==> src/rtl/tb_pkg.sv <==
// Shared types for the run-and-check sequencer.
// Also carries the core controller's fetch-state encoding.
package tb_pkg;

  typedef enum logic [2:0] {
    ST_IDLE,
    ST_RESET,
    ST_RUN,
    ST_CHECK,
    ST_DONE
  } run_state_t;

  // Controller state that marks instruction retirement
  localparam logic [3:0] S1 = 4'd1;

endpackage

==> src/rtl/run_checker_scan.sv <==
// Register-file scanner: walks every entry once,
// counts mismatches and captures the lowest failing index.
module reg_compare_scan
  import tb_pkg::*;
#(
  parameter int NREGS = 32,
  parameter int DW    = 32,
  parameter int AW    = $clog2(NREGS)
) (
  input  logic          clk,
  input  logic          rst,
  input  logic          clr,
  input  logic          go,
  input  logic [DW-1:0] rd_data,
  input  logic [DW-1:0] exp_data,
  output logic [AW-1:0] rd_addr,
  output logic          finished,
  output logic          mismatch,
  output logic [AW:0]   fail_count,
  output logic [AW-1:0] first_fail
);

  logic          active_q, active_d;
  logic [AW-1:0] addr_q, addr_d;
  logic [AW:0]   fail_q, fail_d;
  logic [AW-1:0] first_q, first_d;
  logic          last;

  always_comb begin
    active_d = active_q;
    addr_d   = addr_q;
    fail_d   = fail_q;
    first_d  = first_q;
    last     = (addr_q == AW'(NREGS - 1));
    // 4-state compare: an undriven read never matches
    mismatch = active_q && (rd_data !== exp_data);
    finished = active_q && last;
    if (clr) begin
      active_d = 1'b0;
      addr_d   = '0;
      fail_d   = '0;
      first_d  = '0;
    end else if (go) begin
      active_d = 1'b1;
      addr_d   = '0;
    end else if (active_q) begin
      if (mismatch) begin
        fail_d = fail_q + 1'b1;
        if (fail_q == '0) begin
          first_d = addr_q;
        end
      end
      if (last) begin
        active_d = 1'b0;
        addr_d   = '0;
      end else begin
        addr_d = addr_q + 1'b1;
      end
    end
  end

  always_ff @(posedge clk or posedge rst) begin
    if (rst) begin
      active_q <= 1'b0;
      addr_q   <= '0;
      fail_q   <= '0;
      first_q  <= '0;
    end else begin
      active_q <= active_d;
      addr_q   <= addr_d;
      fail_q   <= fail_d;
      first_q  <= first_d;
    end
  end

  assign rd_addr    = addr_q;
  assign fail_count = fail_q;
  assign first_fail = first_q;

endmodule

==> config.mk <==
export PLATFORM = asap7
export DESIGN_NAME = reg_compare_scan
export DESIGN_NICKNAME = d
export VERILOG_FILES = /design/src/rtl/tb_pkg.sv /design/src/rtl/run_checker_scan.sv
export SDC_FILE = /design/constraint.sdc
export NUM_CORES = 1
export LEC_CHECK = 0
export ABC_AREA = 1
export ABC_CLOCK_PERIOD_IN_PS = 290
export BUFFER_PORTS_ARGS = -buffer_cell BUFx4_ASAP7_75t_R
export CAP_MARGIN = 0
export CELL_PAD_IN_SITES_DETAIL_PLACEMENT = 0
export CELL_PAD_IN_SITES_GLOBAL_PLACEMENT = 1
export CORE_MARGIN = 1
export CORE_UTILIZATION = 27
export CORNER = TC
export CTS_BUF_LIST = BUFx8_ASAP7_75t_R
export DETAILED_ROUTE_END_ITERATION = 12
export GPL_TIMING_DRIVEN = 0
export PLACE_DENSITY_LB_ADDON = 0.1
export SYNTH_ARGS = -nofsm -noshare
export SYNTH_HDL_FRONTEND = slang
export SYNTH_SLANG_ARGS = --single-unit
==> constraint.sdc <==
# times in ps, capacitances in fF
create_clock -name clk -period 290 [get_ports clk]
set_clock_uncertainty 15 [all_clocks]
set_input_delay 14.5 -clock clk [delete_from_list [all_inputs] [get_ports clk]]
set_output_delay 14.5 -clock clk [all_outputs]
set_load 3 [all_outputs]
==> results of run 1 <==
-- sequential cells by signal, summed over array words and instances (netlist names) --
register	count
active_q	1
fail_count	6
first_fail	5
rd_addr	5
-- power by group --
group	total (W)	internal (W)	switching, W
sequential	0.0000441	0.0000421	0.00000194
combinational	0.0000938	0.0000509	0.0000429
clock	0.0000610	0.0000361	0.0000250
total	0.000199	0.000129	0.0000698
-- through the flow --
stage	instances	area [um^2]	setup slack, ps	util, %	setup TNS [ps]
2_1_floorplan	223	27.3	19.0	-	0
3_3_place_gp	380	38.0	-4.36	39.6	-16.6
3_5_place_dp	380	38.0	-5.72	39.6	-26.6
4_1_cts	387	38.8	11.5	40.4	0
5_1_grt	387	38.8	2.09	40.4	0
6_report	387	38.8	16.3	40.4	0
-- synth_stat cells (4+ instances only) --
cell / number / area (um^2)
XOR2x2: 13 / 2.08
AO21x1: 7 / 0.612
XNOR2x2: 4 / 0.642
OAI21x1: 14 / 1.63
DFFASRHQNx1: 17 / 6.44
NAND2x1: 28 / 2.45
INVx1: 27 / 1.18
XNOR2x1: 6 / 1.05
AND2x2: 5 / 0.437
NOR2x1: 32 / 2.80
XOR2x1: 20 / 3.50
AND3x1: 9 / 0.787
NAND3x1: 5 / 0.802
-- layout make-up --
| type | instances | area (um^2) |
|---|---|---|
| Fill cell | 548 | 57.2 |
| Multi-Input combinational cell | 158 | 18.6 |
| Timing Repair Buffer | 88 | 8.89 |
| Sequential cell | 17 | 6.44 |
| Tap cell | 72 | 2.10 |
| Inverter | 28 | 1.25 |
| Tie cell | 17 | 0.744 |
| Clock buffer | 3 | 0.525 |
| Buffer | 3 | 0.233 |
| Clock inverter | 1 | 0.0583 |
-- cells by family (layout without fill, tap and decap cells) --
logic type / Yosys count / in the layout / synth area share [%]
AOI/OAI and AO/OA: 27 / 27 / 10.9
xor gates and xnor gates: 43 / 43 / 27.4
buffers and inverters: 31 / 123 / 5.55
DFF: 17 / 17 / 24.3
other: 1 / 17 / 0.165
and+or+nand+nor: 88 / 88 / 31.7
-- routing by layer --
layer	global-route usage [%]	vias up	wire length (um)
M1	-	792	-
M2	9.56	964	186
M3	8.70	104	218
M4	2.72	43	62
M5	2.70	0	48
M6	0	0	0
M7	0	-	0
-- what timing repair did --
item | in CTS | in global routing
resized for setup | 1 | 0
hold endpoints to repair | 19 | 0
hold buffers | 3 | 0
setup endpoints to repair | 5 | 0
-- worst min-delay path: stages --
cell and delay [ps]:
BUFx2 15, BUFx4 26, INVx1 14, AOI21x1 12
-- worst max path at each step --
stage | endpoint | slack (ps) | depth (start not counted)
2_1_floorplan | first_fail[0]$_DFFE_PP0P_ | 19 | 7
3_3_place_gp | first_fail[1]$_DFFE_PP0P_ | -4 | 7
3_5_place_dp | first_fail[2]$_DFFE_PP0P_ | -6 | 7
4_1_cts | first_fail[4]$_DFFE_PP0P_ | 12 | 7
5_1_grt | first_fail[1]$_DFFE_PP0P_ | 2 | 7
6_report | first_fail[4]$_DFFE_PP0P_ | 16 | 7
==> flow_summary.toml, run 1 <==
[layout]
n_antenna_cell = 0
syn_to_final_growth_pct = 46.3
finalNetCount = 384
layout_commonest_cell = "BUFx4"
layout_common_cells = "BUFx4, NOR2x1, NAND2x1"
drive_gt1_share_pct = 40.6

[power_and_ir_drop]
vdd.ir_drop.worst_mv = 1.50
power_density_nw_per_um2 = 5120
p_total_w = 0.000199
p_leak_nw = 31.6

[clock_tree]
numClockSinks = 17
cts_buffers = 3
root_buffer = "BUFx8"
cts_tree = "done"
clockBufferDepth = 2
postCtsSetupBuffers = 0
clk_pin_slew_ps = 14
htree_num_levels = 1
insertion_delay_ps = 44

[worst_setup_path]
r2r_end = "first_fail[4]$_DFFE_PP0P_"
cpPeakStageDelay_ps = 75
cp_data_arrival_time_ps = 285
crit-reg2reg-launch = "active_q$_DFF_PP0_"
r2r_slack_ps = 16
cpLargestDelayFamily = "buffers and inverters"
cp.buffers_inverters = 3
r2r_cells = 7
crit_fanout = 6
worstPathRequired_ps = 302
critPathKind = "flop to flop"
critPathLaunch = "active_q$_DFF_PP0_"
end_kind = "flop"
cp-start-kind = "flop"
crit_chain = "INVx1 > AND3x1 > AO21x1 > BUFx2 > INVx2 > OAI21x1 > NAND2x1"
cp_slowest_cell = "DFFASRHQNx1"

[floorplan]
die-area_um2 = 142
dieWidth_um = 11.9
boundaryPins = 86
num_rows = 36
initial_utilization_pct = 27.6
coreArea_um2 = 96.1
fp.dieH_um = 11.9

[route]
dr.pass1.iters = 2
final_antenna_net_count = 0
avgRoutedWirePerCell_um = 1.33
via_per_inst = 4.92
dr_total_vias = 1903
wirelength_um = 515
drcViolationCount = 0
drt_iter0_markers = 28

[sta]
whs_ps = 8.98
relSlewSlack_pct = 53.0
max_freq_mhz = 3650
hold_viol = 0
slew_viol_final = 0
rsz0062_at_grt = "false"
min_period_over_period_pct = 94.4
tightest_slew_ps = 150
finalSetupViolCount = 0
min_period_ps = 274

[placement]
port_buffers = 85
hpwlAfterDp_um = 476
gp_congestion = 0.536

[worst_hold_path]
hold_path_depth = 4
hold_class = "input port to flop"
hold_start = "go"
hold_path_end = "active_q$_DFF_PP0_"

[logic_synthesis]
synth-seq-cells = 17
yosysSeqAreaShare_pct = 24.3
postSynthAreaPerCell_um2 = 0.128
netlist_instances = 207
ys_warn_count = 1
synth_cell_types = 23
netlist_area_um2 = 26.6
synthFlopType = "DFFASRHQNx1"
async_flop_share_pct = 100

[global_route]
grt_pass1_vias = 2057
grt_first_pass_wirelength_um = 861
grt_max_degree = 18
overflow = 0
grt_util_all_layers_pct = 4.77

[status]
status = "finished, final reports clean"

[run]
cap_violations = 0
No activity file was read; power rests on OpenSTA's default activity.
==> run 2: changes to the inputs <==
==> constraint.sdc (replaced) <==
# times in ps, capacitances in fF
create_clock -name clk -period 290 [get_ports clk]
set_clock_uncertainty 15 [all_clocks]
set_input_delay 58 -clock clk [delete_from_list [all_inputs] [get_ports clk]]
set_output_delay 58 -clock clk [all_outputs]
set_load 3 [all_outputs]
==> run 2 against run 1 <==
Compared with the run above:
- critical path depth shrank 3
- largest cell class unchanged
- register-to-register slack lost 3 ps
- maximum frequency shrank 3.8%
- critical path type is now flop to primary output
- sequential power shrank 1%
- clock power is essentially flat
- cell count grew 1.8%
- first-iteration DRC count grew 11%
- total power grew 0.83%
- sequential cell count is the same
- design area grew 2.5%
- clock-buffer cell count is the same
==> flow_summary.toml, run 2 (synthesized netlist as in run 1, its figures left out) <==
[status]
status = "finished, final reports clean"

[layout]
regArea_um2 = 6.44
layout_commonest_cell = "BUFx4"
finalNetCount = 391
syn_to_final_growth_pct = 50.0
drive_gt1_share_pct = 42.9
nFillCells = 558
multiInputGateArea_um2 = 18.6
largest_reg_flops = 6
n_antenna_cell = 0
layout_common_cells = "BUFx4, NOR2x1, NAND2x1"

[placement]
hpwlAfterDp_um = 476
port_buffers = 85
gp_congestion = 0.536
pre_cts_slack_ps = -38.5

[floorplan]
boundaryPins = 86
initial_utilization_pct = 27.6
fp.dieH_um = 11.9
die-area_um2 = 142
num_rows = 36
dieWidth_um = 11.9
coreArea_um2 = 96.1

[clock_tree]
hold_buffers = 0
cts_buffers = 3
numClockSinks = 17
insertion_delay_ps = 44
cts_tree = "done"
root_buffer = "BUFx8"
clk_pin_slew_ps = 15
htree_num_levels = 1
clockBufferDepth = 2

[global_route]
grt_max_degree = 18
grt_util_all_layers_pct = 4.83
grtUsagem4_pct = 2.75
use_m3_pct = 8.83
busiest_layer = "M2"
grt_pass1_vias = 2074
overflow = 0
grt_first_pass_wirelength_um = 873
grt_util_m2_pct = 9.69

[worst_setup_path]
r2r_slack_ps = 14
worstPathRequired_ps = 217
crit_chain = "NOR2x1 > AND3x1 > AND3x2 > BUFx4f"
cp-start-kind = "flop"
cp_slowest_cell = "DFFASRHQNx1"
end_kind = "primary output"
cp_data_arrival_time_ps = 212
cpPeakStageDelay_ps = 65
critPathKind = "flop to primary output"
crit_fanout = 2

[route]
avgRoutedWirePerCell_um = 1.33
dr.pass1.iters = 2
wirelength_um = 525
final_antenna_net_count = 0
drt_iter0_markers = 31
via_per_inst = 4.89
dr_total_vias = 1926
drcViolationCount = 0

[sta]
rsz0062_at_grt = "true"
min_period_ps = 285
max_freq_mhz = 3510
relSlewSlack_pct = 53.1
layout_setup_ws_ps = 5.48
min_period_over_period_pct = 98.1
tightest_slew_ps = 150
slew_viol_final = 0
hold_viol = 0
finalSetupViolCount = 0

[power_and_ir_drop]
vdd.ir_drop.worst_mv = 1.50
power_density_nw_per_um2 = 5040
p_total_w = 0.000201
p_leak_nw = 33.6

[run]
cap_violations = 0

[worst_hold_path]
hold_class = "input port to flop"
run 2: cell types whose count changed in the layout (fill, tap and decap cells not counted), sizes merged:
cell / change
BUF: +7
run 2: critical path: cells and delay by family (launching register included):
family | cells | cell delay (ps)
flops | 1 | 65
buf+inv | 1 | 21
simple gates | 3 | 81
run 2: worst paths after layout:
kind,startpoint,to,cells past startpoint
hold / removal,go,active_q$_DFF_PP0_,3
setup / recovery,rd_addr[1]$_DFFE_PP0P_,finished,4
max in group asynchronous,rst,rd_addr[1]$_DFFE_PP0P_,2
setup reg to reg,fail_count[0]$_DFFE_PP0P_,first_fail[1]$_DFFE_PP0P_,7
min in group asynchronous,rst,fail_count[4]$_DFFE_PP0P_,2
hold reg to reg,fail_count[3]$_DFFE_PP0P_,fail_count[3]$_DFFE_PP0P_,1
run 2: layer usage:
layer / vias to the layer above / share of wire [%] / routed length (um)
M7: - / 0 / 0
M6: 0 / 0 / 0
M5: 0 / 9.0 / 47
M4: 43 / 12 / 64
M3: 102 / 42 / 221
M2: 978 / 36 / 190
M1: 803 / - / -
run 2: final cells by class:
class	count	area share [%]
multi-input cells	158	46.7
repair buffers	95	24.7
flip-flops and latches	17	16.2
well taps	72	5.27
inverters	28	3.22
tie cells	17	1.87
clock buffers	3	1.32
plain buffers	3	0.586
clock inverters	1	0.146
run 2: where the power goes:
group	leakage, nW	internal (W)	total, W	switching (W)
sequential	2.44	0.0000421	0.0000436	0.00000153
combinational	30.4	0.0000524	0.0000961	0.0000436
clock	0.767	0.0000361	0.0000608	0.0000248
run 2: repair_timing:
action	4_1_cts	5_1_grt
gates resized for setup	6	16
setup buffers	6	4
setup endpoints to repair	7	7
pin swaps	2	24
run 2: metrics by stage:
step / cell area (um^2) / util [%] / cells / hold WS, ps / setup TNS (ps)
2_1_floorplan: 27.3 / - / 223 / 42.5 / 0
3_3_place_gp: 38.0 / 39.6 / 380 / 45.5 / -349
3_5_place_dp: 38.0 / 39.6 / 380 / 45.5 / -350
4_1_cts: 39.2 / 40.8 / 390 / 35.0 / 0
5_1_grt: 39.8 / 41.5 / 394 / 36.3 / -1.85
6_report: 39.8 / 41.5 / 394 / 35.2 / 0
==> run 3: changes to the inputs <==
--- a/config.mk
+++ b/config.mk
@@ -6,7 +6,7 @@
 export NUM_CORES = 1
 export LEC_CHECK = 0
 export ABC_AREA = 1
-export ABC_CLOCK_PERIOD_IN_PS = 290
+export ABC_CLOCK_PERIOD_IN_PS = 340
 export BUFFER_PORTS_ARGS = -buffer_cell BUFx4_ASAP7_75t_R
 export CAP_MARGIN = 0
 export CELL_PAD_IN_SITES_DETAIL_PLACEMENT = 0
==> constraint.sdc (replaced) <==
# times in ps, capacitances in fF
create_clock -name clk -period 340 [get_ports clk]
set_clock_uncertainty 15 [all_clocks]
set_input_delay 68 -clock clk [delete_from_list [all_inputs] [get_ports clk]]
set_output_delay 68 -clock clk [all_outputs]
set_load 3 [all_outputs]
==> run 3 against run 2 <==
Compared with the run above:
- register-to-register slack improved by 39 ps
- global-route usage fell by 0.071 points
- sequential power fell by 14%
- sequential cell count did not move
- clock power fell by 15%
- clock-buffer cell count did not move
- critical path type unchanged
- largest power group unchanged
==> flow_summary.toml, run 3 (synthesized netlist as in run 1, its figures left out) <==
[route]
drt_iter0_markers = 29
dr.pass1.iters = 2
dr_total_vias = 1887
drt-m2-wl_um = 184
drcViolationCount = 0
final_antenna_net_count = 0
route.m3.wl_um = 217
m4WireLength_um = 64
avgRoutedWirePerCell_um = 1.34
wirelength_um = 514
via_per_inst = 4.91

[worst_setup_path]
cpLargestDelayFamily = "simple AND/OR/NAND/NOR gates"
end_kind = "primary output"
cp-start-kind = "flop"
cpPeakStageDelay_ps = 69
cp_slowest_cell = "DFFASRHQNx1"
cp_data_arrival_time_ps = 239
cp.buffers_inverters = 2
crit_chain = "INVx1 > AND3x1 > AND3x1 > BUFx4"
worstPathRequired_ps = 257
cpMostUsedCell = "AND3x1"
crit_fanout = 4
critPathKind = "flop to primary output"

[power_and_ir_drop]
internal_power_w = 0.000110
seq_power_share_pct = 22.3
clock_power_share_pct = 30.7
p_leak_nw = 31.3
vdd.ir_drop.worst_mv = 1.28
combPwrFrac_pct = 47.0
switching_share_pct = 35.0
switchingPower_w = 0.0000591
power_density_nw_per_um2 = 4370

[layout]
largest_reg_flops = 6
layout_common_cells = "BUFx4, NOR2x1, NAND2x1"
nFillCells = 552
drive_gt1_share_pct = 39.7
finalNetCount = 381
layout_commonest_cell = "BUFx4"
syn_to_final_growth_pct = 45.4
n_antenna_cell = 0

[global_route]
grt_util_all_layers_pct = 4.76
overflow = 0
grt_pass1_vias = 2048
grt_first_pass_wirelength_um = 859
grt_max_degree = 18

[status]
status = "finished, final reports clean"

[sta]
finalSetupViolCount = 0
min_period_over_period_pct = 94.8
tightest_slew_ps = 150
whs_ps = 44.9
hold_viol = 0
min_period_ps = 322
rsz0062_at_grt = "false"
max_freq_mhz = 3100
fin_tns_setup_ps = 0
slew_viol_final = 0
relSlewSlack_pct = 53.2

[worst_hold_path]
hold_class = "flop to flop"

[run]
cap_violations = 0

[floorplan]
boundaryPins = 86
dieWidth_um = 11.9
fp.dieH_um = 11.9
coreArea_um2 = 96.1
initial_utilization_pct = 27.6
die-area_um2 = 142
num_rows = 36

[clock_tree]
postCtsSetupBuffers = 0
root_buffer = "BUFx8"
cts_buffers = 3
numClockSinks = 17
insertion_delay_ps = 44
ctsResizeCount = 0
cts_tree = "done"
clk_pin_slew_ps = 14
htree_num_levels = 1
hold_buffers = 0
clockBufferDepth = 2

[placement]
hpwlAfterDp_um = 476
port_buffers = 85
gp_congestion = 0.536
-- run 3: routing by layer --
layer	vias up	share of wire, %	GRT usage, %
M7	-	0	0
M6	0	0	0
M5	0	9.3	2.70
M4	43	12	2.75
M3	104	42	8.66
M2	954	36	9.53
M1	786	-	-
-- run 3: area by class of cell --
type | instances | area (um^2) | share of cell area (%)
sequential | 17 | 6.44 | 16.7
multi-input combinational | 158 | 18.6 | 48.1
inverter | 28 | 1.24 | 3.21
clock buffer | 3 | 0.525 | 1.36
buffer | 3 | 0.233 | 0.604
tie | 17 | 0.744 | 1.93
timing repair buffer | 85 | 8.68 | 22.5
tap | 72 | 2.10 | 5.44
clock inverter | 1 | 0.0583 | 0.151
-- run 3: worst paths after layout --
kind | start | to | slack [ps] | cells past startpoint
min reg2reg | fail_count[3]$_DFFE_PP0P_ | fail_count[3]$_DFFE_PP0P_ | 45 | 1
max reg2reg | active_q$_DFF_PP0_ | first_fail[4]$_DFFE_PP0P_ | 52 | 7
max in group asynchronous | rst | rd_addr[0]$_DFFE_PP0P_ | 233 | 2
min in group asynchronous | rst | fail_count[4]$_DFFE_PP0P_ | 51 | 2
min | fail_count[3]$_DFFE_PP0P_ | fail_count[3]$_DFFE_PP0P_ | 45 | 1
max | rd_addr[2]$_DFFE_PP0P_ | finished | 18 | 4
-- run 3: power by group through the flow --
stage                     sequential [W]  combinational [W]  clock (W)
after floorplan                0.0000382          0.0000481          0
after global placement         0.0000384          0.0000800          0
after detailed placement       0.0000384          0.0000803          0
after CTS                      0.0000376          0.0000804  0.0000529
after global routing           0.0000376          0.0000836  0.0000544
final                          0.0000376          0.0000793  0.0000519
-- run 3: per-stage QoR --
stage / total power (W) / std cells / utilization, % / setup WS (ps) / instance area, um^2
floorplan: 0.0000864 / 223 / - / 45.8 / 27.3
CTS: 0.000171 / 384 / 40.2 / 15.2 / 38.6
detailed placement: 0.000119 / 380 / 39.6 / 1.48 / 38.0
global placement: 0.000118 / 380 / 39.6 / 0.567 / 38.0
finish: 0.000169 / 384 / 40.2 / 17.6 / 38.6
global route: 0.000176 / 384 / 40.2 / 9.07 / 38.6
